<file path="src/rtl/div_unit_pkg.sv">
// Shared types and constants for the iterative integer divider.
package div_unit_pkg;

  localparam int unsigned WIDTH = 32;

  localparam logic DIV_RES_QUO = 1'b0;
  localparam logic DIV_RES_REM = 1'b1;

  typedef enum logic [1:0] {
    IDLE = 2'd0,
    CALC = 2'd1,
    DONE = 2'd2
  } div_state_e;

endpackage

</file>
<file path="src/rtl/div_unit_sign_fix.sv">
// Combinational sign handling: operand magnitudes on entry, result negation on exit.
module div_sign_fix #(
  parameter int unsigned WIDTH = div_unit_pkg::WIDTH
) (
  input  logic             sign_en,
  input  logic [WIDTH-1:0] dividend,
  input  logic [WIDTH-1:0] divisor,
  output logic             dvd_neg,
  output logic             dvs_neg,
  output logic [WIDTH-1:0] dvd_mag,
  output logic [WIDTH-1:0] dvs_mag,
  input  logic [WIDTH-1:0] quo_mag,
  input  logic [WIDTH-1:0] rem_mag,
  input  logic             quo_neg,
  input  logic             rem_neg,
  output logic [WIDTH-1:0] quo_res,
  output logic [WIDTH-1:0] rem_res
);

  always_comb begin
    dvd_neg = sign_en & dividend[WIDTH-1];
    dvs_neg = sign_en & divisor[WIDTH-1];
    dvd_mag = dvd_neg ? -dividend : dividend;
    dvs_mag = dvs_neg ? -divisor : divisor;
    quo_res = quo_neg ? -quo_mag : quo_mag;
    rem_res = rem_neg ? -rem_mag : rem_mag;
  end

endmodule

</file>
<file path="src/rtl/div_unit.sv">
// Radix-2 restoring divider, one quotient bit per clock, signed/unsigned,
// returning quotient or remainder with a one-cycle done pulse.
module div_unit
  import div_unit_pkg::*;
#(
  parameter int unsigned WIDTH = div_unit_pkg::WIDTH
) (
  input  logic             clk,
  input  logic             rst,
  input  logic             ex_is_div_inst,
  input  logic             ex_div_sign,
  input  logic [WIDTH-1:0] dividend,
  input  logic [WIDTH-1:0] divisor,
  output logic             div_done,
  input  logic             ex_div_res_sel,
  output logic [WIDTH-1:0] div_res
);

  localparam int unsigned     CNT_W    = $clog2(WIDTH);
  localparam logic [CNT_W-1:0] CNT_LAST = CNT_W'(WIDTH - 1);

  div_state_e       state_q, state_d;
  logic [CNT_W-1:0] cnt_q, cnt_d;
  logic [WIDTH-1:0] rem_q, rem_d;
  logic [WIDTH-1:0] quo_q, quo_d;
  logic [WIDTH-1:0] dvs_q, dvs_d;
  logic             quo_neg_q, quo_neg_d;
  logic             rem_neg_q, rem_neg_d;
  logic             res_sel_q, res_sel_d;
  logic             div0_q, div0_d;
  logic             div_done_q, div_done_d;
  logic [WIDTH-1:0] div_res_q, div_res_d;

  logic             dvd_neg, dvs_neg;
  logic [WIDTH-1:0] dvd_mag, dvs_mag;
  logic [WIDTH-1:0] quo_res, rem_res;
  logic [WIDTH:0]   rem_sh, diff;
  logic             take;

  div_sign_fix #(
    .WIDTH(WIDTH)
  ) u_sign_fix (
    .sign_en  (ex_div_sign),
    .dividend (dividend),
    .divisor  (divisor),
    .dvd_neg  (dvd_neg),
    .dvs_neg  (dvs_neg),
    .dvd_mag  (dvd_mag),
    .dvs_mag  (dvs_mag),
    .quo_mag  (quo_q),
    .rem_mag  (rem_q),
    .quo_neg  (quo_neg_q),
    .rem_neg  (rem_neg_q),
    .quo_res  (quo_res),
    .rem_res  (rem_res)
  );

  // quo_q doubles as the dividend shift register: its MSB feeds the remainder
  // while quotient bits enter at the LSB.
  always_comb begin
    rem_sh = {rem_q, quo_q[WIDTH-1]};
    diff   = rem_sh - {1'b0, dvs_q};
    take   = rem_sh[WIDTH] | ~diff[WIDTH];
  end

  always_comb begin
    state_d    = state_q;
    cnt_d      = cnt_q;
    rem_d      = rem_q;
    quo_d      = quo_q;
    dvs_d      = dvs_q;
    quo_neg_d  = quo_neg_q;
    rem_neg_d  = rem_neg_q;
    res_sel_d  = res_sel_q;
    div0_d     = div0_q;
    div_done_d = 1'b0;
    div_res_d  = div_res_q;

    case (state_q)
      IDLE: begin
        if (ex_is_div_inst) begin
          state_d   = CALC;
          cnt_d     = '0;
          rem_d     = '0;
          quo_d     = dvd_mag;
          dvs_d     = dvs_mag;
          quo_neg_d = dvd_neg ^ dvs_neg;
          rem_neg_d = dvd_neg;
          res_sel_d = ex_div_res_sel;
          div0_d    = (divisor == '0);
        end
      end
      CALC: begin
        if (!ex_is_div_inst) begin
          state_d = IDLE;
        end else begin
          rem_d = take ? diff[WIDTH-1:0] : rem_sh[WIDTH-1:0];
          quo_d = {quo_q[WIDTH-2:0], take};
          cnt_d = cnt_q + 1'b1;
          if (cnt_q == CNT_LAST) begin
            state_d = DONE;
          end
        end
      end
      DONE: begin
        state_d    = IDLE;
        div_done_d = 1'b1;
        // Divide-by-zero quotient must bypass the sign correction.
        if (res_sel_q == DIV_RES_REM) begin
          div_res_d = rem_res;
        end else begin
          div_res_d = div0_q ? '1 : quo_res;
        end
      end
      default: state_d = IDLE;
    endcase
  end

  always_ff @(posedge clk) begin
    if (rst) begin
      state_q    <= IDLE;
      cnt_q      <= '0;
      rem_q      <= '0;
      quo_q      <= '0;
      dvs_q      <= '0;
      quo_neg_q  <= 1'b0;
      rem_neg_q  <= 1'b0;
      res_sel_q  <= 1'b0;
      div0_q     <= 1'b0;
      div_done_q <= 1'b0;
      div_res_q  <= '0;
    end else begin
      state_q    <= state_d;
      cnt_q      <= cnt_d;
      rem_q      <= rem_d;
      quo_q      <= quo_d;
      dvs_q      <= dvs_d;
      quo_neg_q  <= quo_neg_d;
      rem_neg_q  <= rem_neg_d;
      res_sel_q  <= res_sel_d;
      div0_q     <= div0_d;
      div_done_q <= div_done_d;
      div_res_q  <= div_res_d;
    end
  end

  assign div_done = div_done_q;
  assign div_res  = div_res_q;

endmodule

</file>
<file path="config.mk">
export PLATFORM = asap7
export DESIGN_NAME = div_unit
export DESIGN_NICKNAME = d
export VERILOG_FILES = /design/src/rtl/div_unit_pkg.sv /design/src/rtl/div_unit_sign_fix.sv /design/src/rtl/div_unit.sv
export SDC_FILE = /design/constraint.sdc
export NUM_CORES = 1
export LEC_CHECK = 0
export ABC_AREA = 1
export BUFFER_PORTS_ARGS = -buffer_cell BUFx2_ASAP7_75t_R
export CAP_MARGIN = 30
export CORE_MARGIN = 1
export CORE_UTILIZATION = 64
export CORNER = BC
export CTS_BUF_LIST = BUFx2_ASAP7_75t_R
export CTS_CLUSTER_DIAMETER = 25
export DETAILED_ROUTE_END_ITERATION = 10
export GPL_ROUTABILITY_DRIVEN = 0
export PLACE_DENSITY_LB_ADDON = 0.05
export SETUP_SLACK_MARGIN = 30.0
export SYNTH_ARGS = -nofsm -noshare
export SYNTH_HDL_FRONTEND = slang
export SYNTH_HIERARCHICAL = 1
export SYNTH_MINIMUM_KEEP_SIZE = 0
export SYNTH_SLANG_ARGS = --single-unit
</file>
<file path="constraint.sdc">
# times in ps, capacitances in fF
create_clock -name clk -period 310 [get_ports clk]
set_clock_uncertainty 5 [all_clocks]
set_input_delay 15.5 -clock clk [delete_from_list [all_inputs] [get_ports clk]]
set_output_delay 15.5 -clock clk [all_outputs]
set_load 1 [all_outputs]
</file>
### Word level (Yosys, flattened, before mapping)

Cells that the tools add are included.

* mux-type cells: 21
* add/sub/neg operators: 6
* shift operators: 0
* $mul: 0
* magnitude comparators: 0
* eq/ne operators: 6
* reductions and logical operators: 6
* div/mod/pow operators: 0
* bitwise operators: 5

Operators by type and width (number)
* 32-bit two-way mux: 11
* 32-bit negation: 4
* 32-bit case mux with 2 select lines: 2
* 33-bit by 32-bit subtractor with 33-bit output: 1
* 32-bit logical NOT: 1
* 5-bit two-way mux: 2
* 5-bit case mux with 2 select lines: 1
* 2-bit two-way mux: 3
* 5-bit by 1-bit adder with 5-bit output (second input constant): 1
* 5-bit == test (second input constant): 1
* 2-bit != test (second input constant): 2
* 2-bit case mux with 2 select lines: 1
* 2-bit AND reduction: 2
* 3-bit != test (second input constant): 1
* 3-bit AND reduction: 1
* 1-bit AND: 2
* 2-bit by 1-bit == test with 1-bit output (second input constant): 1
* 2-bit == test (second input constant): 1
* 2-bit logical NOT: 1
* 2-bit nonzero test: 1
* 1-bit two-way mux: 1
* 1-bit inverter: 1
* 1-bit bitwise OR: 1
* 1-bit bitwise XOR: 1

* input bits: 69
* bits in read-only memories: 0
* register bits: 140
* memories: 0
* memory bits (writable): 0
* word-level logic and storage cells: 55
* output and inout bits: 33
* latch bits: 0

### Depth between registers and ports, before layout

Gate-level depths: netlist of run 1.

* word-level depth: 6
* depth in mapped cells: 15
* mapped depth without buffers: 14

### Hierarchy

Netlist of run 1, hierarchy kept.

Modules (own cells, without submodules)
* div_unit: area an instance 153.425 sq um, seq. area each 40.824 sq um, cells an instance 1344, instances 1
* div_sign_fix: area an instance 77.026 sq um, seq. area each 0.000 sq um, cells an instance 736, instances 1

### Least setup slack after synthesis of run 1

Ideal clock, no wire load.

* path type: reg-to-reg
* start point: register quo_q[31]
* end point: register rem_q[27]
* slack: 28.4 ps
* cell stages (with the launch flop): 15
* buffers on the path: 1
* data required time: 291.1 ps
* library setup time: 13.9 ps
* arrival: 262.7 ps
* clock period less this slack: 281.6 ps
* cell sequence: DFFHQNx1 -> NAND2x1 -> INVx1 -> FAx1 -> INVx1 -> NOR2x1 -> OAI21x1 -> OAI21x1 -> AOI21x1 -> OAI21x1 -> NOR2x2 -> BUFx12f -> AOI21x1 -> OAI21x1 -> AOI21x1

* word-level cells in the longest chain between the ends: 6

Ends and longest elaborated chain
* start, declared: line div_unit.sv:25 `logic [WIDTH-1:0] quo_q, quo_d;`
* start signal, assigned: line div_unit.sv:136 `quo_q <= quo_d;`
* 33-bit by 32-bit subtractor with 33-bit output (*): line div_unit.sv:62 `diff = rem_sh - {1'b0, dvs_q};`
* 1-bit inverter: line div_unit.sv:63 `take = rem_sh[WIDTH] | ~diff[WIDTH];`
* 1-bit bitwise OR: line div_unit.sv:63
* 32-bit two-way mux (*): line div_unit.sv:97 `rem_d = take ? diff[WIDTH-1:0] : rem_sh[WIDTH-1:0];`
* 32-bit two-way mux (*): line div_unit.sv:94 `if (!ex_is_div_inst) begin`
* 32-bit case mux with 2 select lines (*): line div_unit.sv:79 `case (state_q)`
* end signal, assigned: line div_unit.sv:135 `rem_q <= rem_d;`
* end, declared: line div_unit.sv:24 `logic [WIDTH-1:0] rem_q, rem_d;`

Mark *: on every way between the ends. The rest lies on a longest branch, timed or not. The select of a mux whose other input is x is not followed.
A chain may end at the register's enable or synchronous reset.

### Worst setup path in the final report of run 1

* start point: register dvs_q[0]
* end point: register rem_q[20]

* word-level cells in the longest chain between the ends: 6

Ends and longest elaborated chain
* start, declared: line div_unit.sv:26 `logic [WIDTH-1:0] dvs_q, dvs_d;`
* start signal, assigned: line div_unit.sv:137 `dvs_q <= dvs_d;`
* 33-bit by 32-bit subtractor with 33-bit output (*): line div_unit.sv:62
* 1-bit inverter: line div_unit.sv:63
* 1-bit bitwise OR: line div_unit.sv:63
* 32-bit two-way mux (*): line div_unit.sv:97
* 32-bit two-way mux (*): line div_unit.sv:94
* 32-bit case mux with 2 select lines (*): line div_unit.sv:79

Marks and branches as above.

==> results.md, run 1 <==
* Top cell type's share of synthesized area at 0.177
* Remaining Overflow, GRT at 0
* Count of different cell masters after synthesis at 38
* Synthesized flop and latch total at 140
* Final instance area at 251 um2
* Nets at 2,377
* Primary FF master, synth: DFFHQNx1
* # DRC at 0
* Max Cap Violations at 0
* Buffers on Ports at 101
* Total global-route track usage at 0.144
* Crit Path Class: reg -> reg
* GR M4 Demand/Resource at 0.0356
* Crit share post-route at 0.902
* Area delta synth->final at 9.02%
* Yosys warning count at 33
* CTS H-tree lvls at 4
* Via Count at 17.7k
* Final Max Tran Viols at 0
* Synth top area cells: DFFHQNx1 18%, NOR2x1 11%, AOI21x1 11%
* M3 usage at 0.283
* Pre-Repair DR Iteration Count at 4
* Cells after synthesis at 2,080
* PwrDens at 8040 nW/um2
* Vias per cell at 7.20
* Placed Area at 236 um2
* Startpoint Class: register
* Initial Util at 0.654
* Vias in the first global route at 16.0k
* Setup violators final at 0
* Post-route minimum period at 279 ps
* Die area at 440 um2
* Tightest Pin Transition at 190 ps
* CP required at 356 ps
* Filler Cell Count at 1,956
* Fin Setup TNS at 0 ps
* Hold depth at 5
* M2 usage at 0.362
* Post-DRT Antenna Nets at 0
* Initial drt markers at 326
* CTS Buf Count at 17
* Mapped Area at 230 um2
* Reg clk slew, reported paths at 31 ps
* WP data arrival at 326 ps
* Slew headroom at 0.406
* Synth Area per Inst at 0.111 um2
* Crit end category: register
* CTS tree: built
* HP Class: in -> reg
* Synth area leader: DFFHQNx1
* N_diodes at 0
* Drt total wl at 5190 um
* Busiest grt layer: M2
* Fraction of layout cells with a size suffix above 1 at 0.311
* Core ar. at 352 um2
* Static leakage at 168 nW
* Worst-path fanout max at 16
* Post-Syn Nets at 2,150
* Final Hold Viols at 0
* Largest net degree at the start of global routing at 68
* Worst-skew pair later-pin latency at 65 ps
* Asr flop ratio synth at 0
* Sequential share of the synthesized area at 0.177
* Status: complete, no violations
* Fmax at 3580 MHz
* Final Util at 0.713
* CTS root buffer: BUFx2
* Clock buffer depth at 2
* RSZ-0062 raised after global routing: yes
* Dpl hpwl at 4100 um
* Max VDD drop at 3.34 mV
* Overall die width at 21.0 um
* I/O pin cnt at 102
* Clock sink count at 140
* Die height at 21.0 um
* Post-DR wirelength/cell at 2.11 um
* Cell row count at 69
* First-pass GRT wire length at 8120 um
* R2R depth at 15
==> registers in the layout, summed over array words and instances (netlist names) <==
register,cells
quo_q,32
rem_neg_q,1
res_sel_q,1
dvs_q,32
rem_q,32
div_done,1
cnt_q,5
state_q,2
div_res,32
div0_q,1
quo_neg_q,1
==> worst max-delay path: stages (launching register included) <==
cell,delay (ps)
DFFHQNx1,43
INVx1,11
NAND2x1,13
INVx1,12
FAx1,21
INVx1,12
NOR2x1,10
OAI21x1,10
OAI21x1,15
AOI21x1,16
OAI21x1,17
NOR2x2,17
BUFx12f,19
AOI21x1,15
OAI21x1,11
AOI21x1,10
==> synthesized netlist by cell type (7+ instances only) <==
master	number
AND2x2	24
AND3x1	10
AO21x1	43
AO22x1	32
AOI21x1	217
BUFx12f	7
BUFx2	65
BUFx3	10
BUFx6f	10
DFFHQNx1	140
INVx1	323
INVx2	27
NAND2x1	288
NAND2x2	17
NAND3x1	37
NOR2x1	301
NOR2x2	15
NOR3x1	15
OA211x2	36
OA21x2	82
OAI21x1	145
OR4x1	34
XNOR2x1	7
XNOR2x2	45
XOR2x2	117
==> cell usage in the layout (no fill, tap or decap), types with 37 or more instances in the layout <==
master | synthesis | final
OA21x2 | 82 | 82
XNOR2x2 | 45 | 45
INVx1 | 323 | 321
DFFHQNx1 | 140 | 132
NAND2x1 | 288 | 286
AO21x1 | 43 | 43
XOR2x2 | 117 | 117
BUFx3 | 10 | 41
NOR2x1 | 301 | 301
OAI21x1 | 145 | 145
NAND3x1 | 37 | 37
BUFx2 | 65 | 270
AOI21x1 | 217 | 217
==> path summary, 6_finish.rpt <==
path / start / endpoint / slack (ps)
setup / recovery: dvs_q[0] / rem_q[20] / 31
hold reg to reg: div_res[30] / div_res[30] / 41
hold / removal: divisor[22] / dvs_q[22] / 6
setup reg to reg: dvs_q[0] / rem_q[20] / 31
==> what timing repair did <==
| item | 4_1_cts | 5_1_grt |
|---|---|---|
| setup buffers | 3 | 12 |
| setup endpoints to repair | 14 | 34 |
| hold buffers | 147 | 3 |
| gates cloned | 0 | 2 |
| hold endpoints to repair | 75 | 3 |
| gates resized for setup | 3 | 15 |
| pin swaps | 1 | 9 |
==> kinds of logic (layout without fill, tap and decap cells) <==
| logic type | Yosys count | count (layout) | share of synthesized area |
|---|---|---|---|
| XOR/XNOR | 172 | 172 | 0.120 |
| flip-flops | 140 | 140 | 0.177 |
| AND/OR/NAND/NOR | 754 | 754 | 0.314 |
| AO/OA/AOI/OAI | 560 | 560 | 0.276 |
| buffers and inverters | 453 | 691 | 0.111 |
| adder cells (fa/ha/maj) | 1 | 1 | 0.000886 |
==> power by group <==
| part | internal, mW | total [mW] | switching [mW] |
|---|---|---|---|
| logic | 0.402 | 0.921 | 0.519 |
| registers | 0.715 | 0.747 | 0.0317 |
| clock network | 0.0964 | 0.353 | 0.256 |
| total | 1.21 | 2.02 | 0.807 |
==> per-stage QoR <==
step	power [mW]	cells	hold slack [ps]	setup slack [ps]
after floorplan	1.53	2080	16.1	31.2
after global placement	1.63	2259	28.6	32.4
after detailed placement	1.64	2259	28.5	28.3
after CTS	2.01	2439	0.793	32.8
after global routing	2.08	2456	0.304	19.2
final	2.02	2456	5.86	30.5
==> final cells by class <==
class | instances | area, um2 | share of cell area
Clock buffer | 19 | 1.39 | 0.00551
Tap cell | 138 | 4.02 | 0.0160
Multi-Input combinational cell | 1487 | 164 | 0.654
Clock inverter | 11 | 0.714 | 0.00284
Timing Repair Buffer | 303 | 23.6 | 0.0940
Inverter | 358 | 16.3 | 0.0651
Sequential cell | 140 | 40.9 | 0.163
==> layer usage <==
metal / up-vias / wire length [um]
M1: 7020 / -
M2: 9552 / 2100
M3: 1048 / 2480
M4: 62 / 550
M5: 0 / 67
M6: 0 / 0
M7: - / 0
(Power assumes the default switching activity.)
==> run 2, diff against run 1 <==
--- a/config.mk
+++ b/config.mk
@@ -5,11 +5,10 @@
 export SDC_FILE = /design/constraint.sdc
 export NUM_CORES = 1
 export LEC_CHECK = 0
-export ABC_AREA = 1
 export BUFFER_PORTS_ARGS = -buffer_cell BUFx2_ASAP7_75t_R
 export CAP_MARGIN = 30
 export CORE_MARGIN = 1
-export CORE_UTILIZATION = 64
+export CORE_UTILIZATION = 63
 export CORNER = BC
 export CTS_BUF_LIST = BUFx2_ASAP7_75t_R
 export CTS_CLUSTER_DIAMETER = 25
==> run 2 against run 1 <==
Effect of this change:
- combinational power is 27% lower
- global-route usage is 0.12 points higher
- clock power is 19% higher
- area after synthesis is 20% lower
- total power is 8.9% lower
- wire length is 13% lower
- largest cell class unchanged
==> results.md, run 2 <==
* Via Count at 15.3k
* Simple-gate share of the synthesized area at 0.224
* Fmax at 3310 MHz
* Mapped Area at 184 um2
* Synth cell count leaders: 151 x INVx1, 140 x DFFHQNx1, 98 x AO21x1
* Fraction of layout cells with a size suffix above 1 at 0.516
* Synth top area cells: DFFHQNx1 22%, XNOR2x2 8.2%, XOR2x2 7.2%
* Startpoint Class: register
* Die area at 364 um2
* Fraction of the mapped netlist area in adder cells at 0.00898
* Most frequent cell after synthesis: INVx1
* Core ar. at 285 um2
* Initial Util at 0.645
* CTS H-tree lvls at 4
* CP endpoint: rem_q[22]
* Primary FF master, synth: DFFHQNx1
* Reg clk slew, reported paths at 33 ps
* Cells after DPL at 1,686
* Overall die width at 19.1 um
* FF-to-FF End: rem_q[22]
* Pre-Repair DR Iteration Count at 4
* CTS Buf Count at 17
* Final Max Tran Viols at 0
* Total global-route track usage at 0.146
* Final Hold Viols at 0
* Crit share post-route at 0.973
* CTS tree: built
* Clock sink count at 140
* I/O pin cnt at 102
* Synthesized flop and latch total at 140
* Fin Setup TNS at 0 ps
* Count of different cell masters after synthesis at 47
* Asr flop ratio synth at 0
* Worst R2R Start: dvs_q[0]
* Area occupied by multi-input gates at 129 um2
* Drt total wl at 4500 um
* Register area at 40.8 um2
* Remaining Overflow, GRT at 0
* CP required at 357 ps
* Hold path startpoint: dividend[5]
* Setup violators final at 0
* Top cell type's share of synthesized area at 0.222
* Slew headroom at 0.507
* Crit end category: register
* Non-filler cells in the finished layout at 1,847
* Reg2Reg Setup Slack at 8 ps
* Vias per cell at 8.30
* Commonest non-fill, non-tap cell in the layout: BUFx2
* PwrDens at 8940 nW/um2
* Filler Cell Count at 1,544
* Cell row count at 62
* Max Cap Violations at 0
* Clock buffer depth at 2
* Initial drt markers at 358
* Yosys warning count at 33
* Most frequent cells in the layout: 237 x BUFx2, 150 x INVx1, 140 x DFFHQNx1
* First-pass GRT wire length at 6830 um
* Worst-path fanout max at 7
* Largest family of logic cells by synthesized area: compound AO/OA/AOI/OAI gates
* Sequential share of the synthesized area at 0.222
* Vias in the first global route at 13.2k
* Crit Path Class: reg -> reg
* HP Class: in -> reg
* Post-synthesis compound-gate area fraction at 0.311
* Synth area leader: DFFHQNx1
* Max VDD drop at 3.41 mV
* CTS root buffer: BUFx2
* # DRC at 0
* Critical Path Start: dvs_q[0]
* Post-DRT Antenna Nets at 0
* WP data arrival at 349 ps
* Dpl hpwl at 3340 um
* Post-DR wirelength/cell at 2.44 um
* Nets at 1,780
* Die height at 19.1 um
* Static leakage at 153 nW
* Cells after synthesis at 1,498
* Post-Syn Nets at 1,568
* Buffers on Ports at 101
* Largest net degree at the start of global routing at 57
* Status: complete, no violations
* Worst-skew pair later-pin latency at 64 ps
* Post-route minimum period at 302 ps
* R2R depth at 12
* Synth Area per Inst at 0.123 um2
* Area delta synth->final at 12.3%
* XOR/XNOR Fraction of Synth Area at 0.157
* RSZ-0062 raised after global routing: yes
* N_diodes at 0
* Tightest Pin Transition at 158 ps
==> run 2: changes by cell type after synthesis, moves of 57 or more <==
cell	delta
OR2x2	+57
OAI21x1	-136
NOR2x1	-284
AOI21x1	-164
NAND2x1	-193
INVx1	-172
OR3x1	+57
==> run 2: layer usage <==
metal	GRT usage	vias to the layer above	wire length [um]
M4	0.0369	75	537
M5	0.0260	2	87
M7	0	-	0
M3	0.279	1127	2090
M6	0	2	0
M1	-	5795	-
M2	0.367	8321	1780
==> run 2: worst min path at each step <==
stage,end,cells after the start
final,quo_q[5],6
after global routing,dvs_q[30],4
after CTS,dvs_q[18],4
after detailed placement,quo_q[23],1
after global placement,quo_q[27],1
after floorplan,div0_q,2
==> run 2: report_power, final <==
group	total [mW]	switching (mW)	internal (mW)	leakage [nW]
registers	0.746	0.0347	0.712	22.8
clock network	0.421	0.305	0.116	1.87
logic	0.675	0.309	0.365	128
total	1.84	0.649	1.19	153
==> run 2: layout make-up <==
type / count / area share
tap: 124 / 0.0175
sequential: 140 / 0.198
inverter: 160 / 0.0347
timing repair buffer: 283 / 0.109
clock buffer: 18 / 0.00637
multi-input combinational: 1108 / 0.624
clock inverter: 14 / 0.00983
==> run 2: critical path: stages, from the launching register on <==
cell	delay (ps)
DFFHQNx1	43
INVx1	11
AND2x2	17
FAx1	19
MAJx2	28
MAJx2	21
AO21x2	19
AO21x2	19
AO221x2	33
BUFx6f	20
OR3x1	20
OA211x2	26
NOR2x1	7
==> run 2: logic make-up (layout without fill, tap and decap cells) <==
group                      Yosys count  in the layout
adders and majority gates           12             12
buffers and inverters              250            475
xor gates and xnor gates           179            179
DFF                                140            140
AOI/OAI and AO/OA                  477            477
and+or+nand+nor                    440            440
==> run 2: timing repair <==
item	4_1_cts	5_1_grt
endpoints found under the setup margin	36	37
resized for setup	7	12
hold buffers	110	8
gates cloned	0	3
setup buffers	3	5
pin swaps	6	12
endpoints found under the hold margin	87	8
==> run 2: through the flow <==
stage	util	power (mW)	hold slack, ps	setup slack, ps	area, um2
after CTS	0.717	1.83	0.0525	12.8	204
after detailed placement	0.676	1.40	33.7	4.96	192
final	0.724	1.84	2.99	8.27	206
after floorplan	-	1.30	14.9	8.80	184
after global routing	0.724	1.89	0.0149	4.10	206
after global placement	0.676	1.40	33.8	8.50	192
==> run 3, diff against run 2 <==
--- a/config.mk
+++ b/config.mk
@@ -7,8 +7,7 @@
 export LEC_CHECK = 0
 export BUFFER_PORTS_ARGS = -buffer_cell BUFx2_ASAP7_75t_R
 export CAP_MARGIN = 30
-export CORE_MARGIN = 1
-export CORE_UTILIZATION = 63
+export CORE_UTILIZATION = 57
 export CORNER = BC
 export CTS_BUF_LIST = BUFx2_ASAP7_75t_R
 export CTS_CLUSTER_DIAMETER = 25
==> constraint.sdc (replaced) <==
# times in ps, capacitances in fF
create_clock -name clk -period 250 [get_ports clk]
set_clock_uncertainty 5 [all_clocks]
set_input_delay 12.5 -clock clk [delete_from_list [all_inputs] [get_ports clk]]
set_output_delay 12.5 -clock clk [all_outputs]
set_load 1 [all_outputs]
==> run 3 against run 2 <==
Effect of this change:
- the run now ends with setup timing unresolved
- maximum frequency rose by 1.7%
- hold slack better by 0.93 ps
- design area up 11%
- clock-buffer cell count fell by 1
- sequential share of layout area shrank 1.9 points
- non-clock buffer count increased by 232
- via count increased by 5.8%
- global-route usage up 0.46 points
- utilization decreased by 0.80 points
- combinational power rose by 43%
- critical path type unchanged
- largest power group is now combinational logic
==> results.md, run 3 (synthesis results as in run 2) <==
* HP Class: in -> reg
* Fin worst setup slack at -46.6 ps
* Crit share post-route at 1.19
* Tot Pwr at 2.41 mW
* Max Cap Violations at 0
* RSZ-0062 raised after global routing: yes
* CP required at 294 ps
* Slew headroom at 0.725
* R2R depth at 13
* CTS Buf Count at 17
* Clock buffer depth at 2
* Largest net degree at the start of global routing at 45
* Static leakage at 177 nW
* I/O pin cnt at 102
* Via Count at 16.2k
* Worst-path fanout max at 5
* Worst R2R Start: dvs_q[0]
* Remaining Overflow, GRT at 0
* FF-to-FF End: rem_q[9]
* Fmax at 3370 MHz
* Reg clk slew, reported paths at 34 ps
* Nets at 2,012
* Vias in the first global route at 14.5k
* Core ar. at 319 um2
* Post-route minimum period at 297 ps
* Fraction of layout cells with a size suffix above 1 at 0.583
* Worst-skew pair later-pin latency at 65 ps
* Dpl hpwl at 3660 um
* M4 WL at 571 um
* First-pass GRT wire length at 7530 um
* # DRC at 0
* Max VDD drop at 3.72 mV
* PwrDens at 10,600 nW/um2
* Hold path startpoint: dividend[14]
* Non-filler cells in the finished layout at 2,087
* Crit end category: register
* Post-DRT Antenna Nets at 0
* Initial drt markers at 372
* Cell row count at 66
* Top Metal Used: M5
* Reg2Reg Setup Slack at -47 ps
* Startpoint Class: register
* Overall die width at 19.9 um
* CTS tree: built
* Tightest Pin Transition at 88.1 ps
* CTS H-tree lvls at 4
* WP data arrival at 341 ps
* Status: complete, but fails checks
* Final Hold Viols at 0
* Commonest non-fill, non-tap cell in the layout: BUFx2
* Pre-Repair DR Iteration Count at 4
* Die area at 398 um2
* Setup violators final at 49
* Critical Path Start: dvs_q[0]
* Fin Setup TNS at -1534 ps
* Hold depth at 6
* Buffers on Ports at 101
* Total global-route track usage at 0.150
* CTS root buffer: BUFx2
* Violated checks: setup timing
* Initial Util at 0.576
* Drt total wl at 4970 um
* Vias per cell at 7.77
* Area delta synth->final at 24.2%
* Hold Path End: quo_q[14]
* Post-DR wirelength/cell at 2.38 um
* N_diodes at 0
* M3 wire length at 2450 um
* Final Max Tran Viols at 0
* Die height at 19.9 um
* M2 wire length at 1880 um
* Cells after DPL at 1,869
* Crit Path Class: reg -> reg
* Most frequent cells in the layout: 266 x BUFx2, 228 x BUFx3, 139 x INVx1
* Clock sink count at 140
-- run 3: cell count changes in the layout (fill, tap and decap cells not counted), sizes merged --
| cell | change |
|---|---|
| INV | +1 |
| BUF | +231 |
-- run 3: layout make-up --
cell class	count	area [um2]
multi-input combinational	1108	129
fill	1697	90.6
timing repair buffer	515	43.7
sequential	140	40.9
inverter	160	7.30
tap	132	3.85
clock inverter	15	2.04
clock buffer	17	1.24
-- run 3: how the worst max path moves through the flow --
stage | end | slack (ps) | depth (start not counted)
2_1_floorplan | rem_q[19] | -51 | 13
3_3_place_gp | rem_q[4] | -40 | 12
3_5_place_dp | rem_q[10] | -45 | 12
4_1_cts | rem_q[3] | -42 | 13
5_1_grt | rem_q[10] | -52 | 13
6_report | rem_q[9] | -47 | 13
-- run 3: worst max-delay path, stage by stage (launching register included) --
cell,delay (ps)
DFFHQNx1,44
INVx1,12
AND2x2,18
FAx1,16
MAJx2,24
MAJx2,20
AO21x2,19
AO21x2,19
AO221x2,30
BUFx6f,17
BUFx12f,13
OR2x2,16
AO21x1,16
AOI21x1,8
-- run 3: metrics by stage --
step | utilization | worst slack, ps | cell area, um2 | hold slack (ps)
floorplan | - | -51.1 | 184 | 11.9
global placement | 0.654 | -39.9 | 208 | 30.9
detailed placement | 0.654 | -44.6 | 208 | 30.2
CTS | 0.710 | -42.2 | 226 | 0.122
global route | 0.716 | -52.4 | 228 | 0.107
finish | 0.716 | -46.6 | 228 | 3.92
-- run 3: repair_timing --
| item | 4_1_cts | 5_1_grt |
|---|---|---|
| gates cloned | 3 | 0 |
| setup buffers | 31 | 5 |
| gates resized for setup | 30 | 22 |
| endpoints found under the setup margin | 79 | 90 |
| pin swaps | 45 | 23 |
| hold endpoints to repair | 90 | 2 |
| hold buffers | 145 | 2 |
-- run 3: metal layers --
metal / global-route usage / vias to the layer above
M1: - / 6259
M3: 0.306 / 1096
M5: 0.0248 / 0
M6: 0 / 0
M7: 0 / -
M2: 0.361 / 8773
M4: 0.0360 / 82
-- run 3: where the power goes --
part	switching, mW	internal [mW]	total [mW]	leakage [nW]
Combinational	0.421	0.545	0.966	153
Clock	0.380	0.139	0.520	1.84
Sequential	0.0378	0.882	0.920	23.0
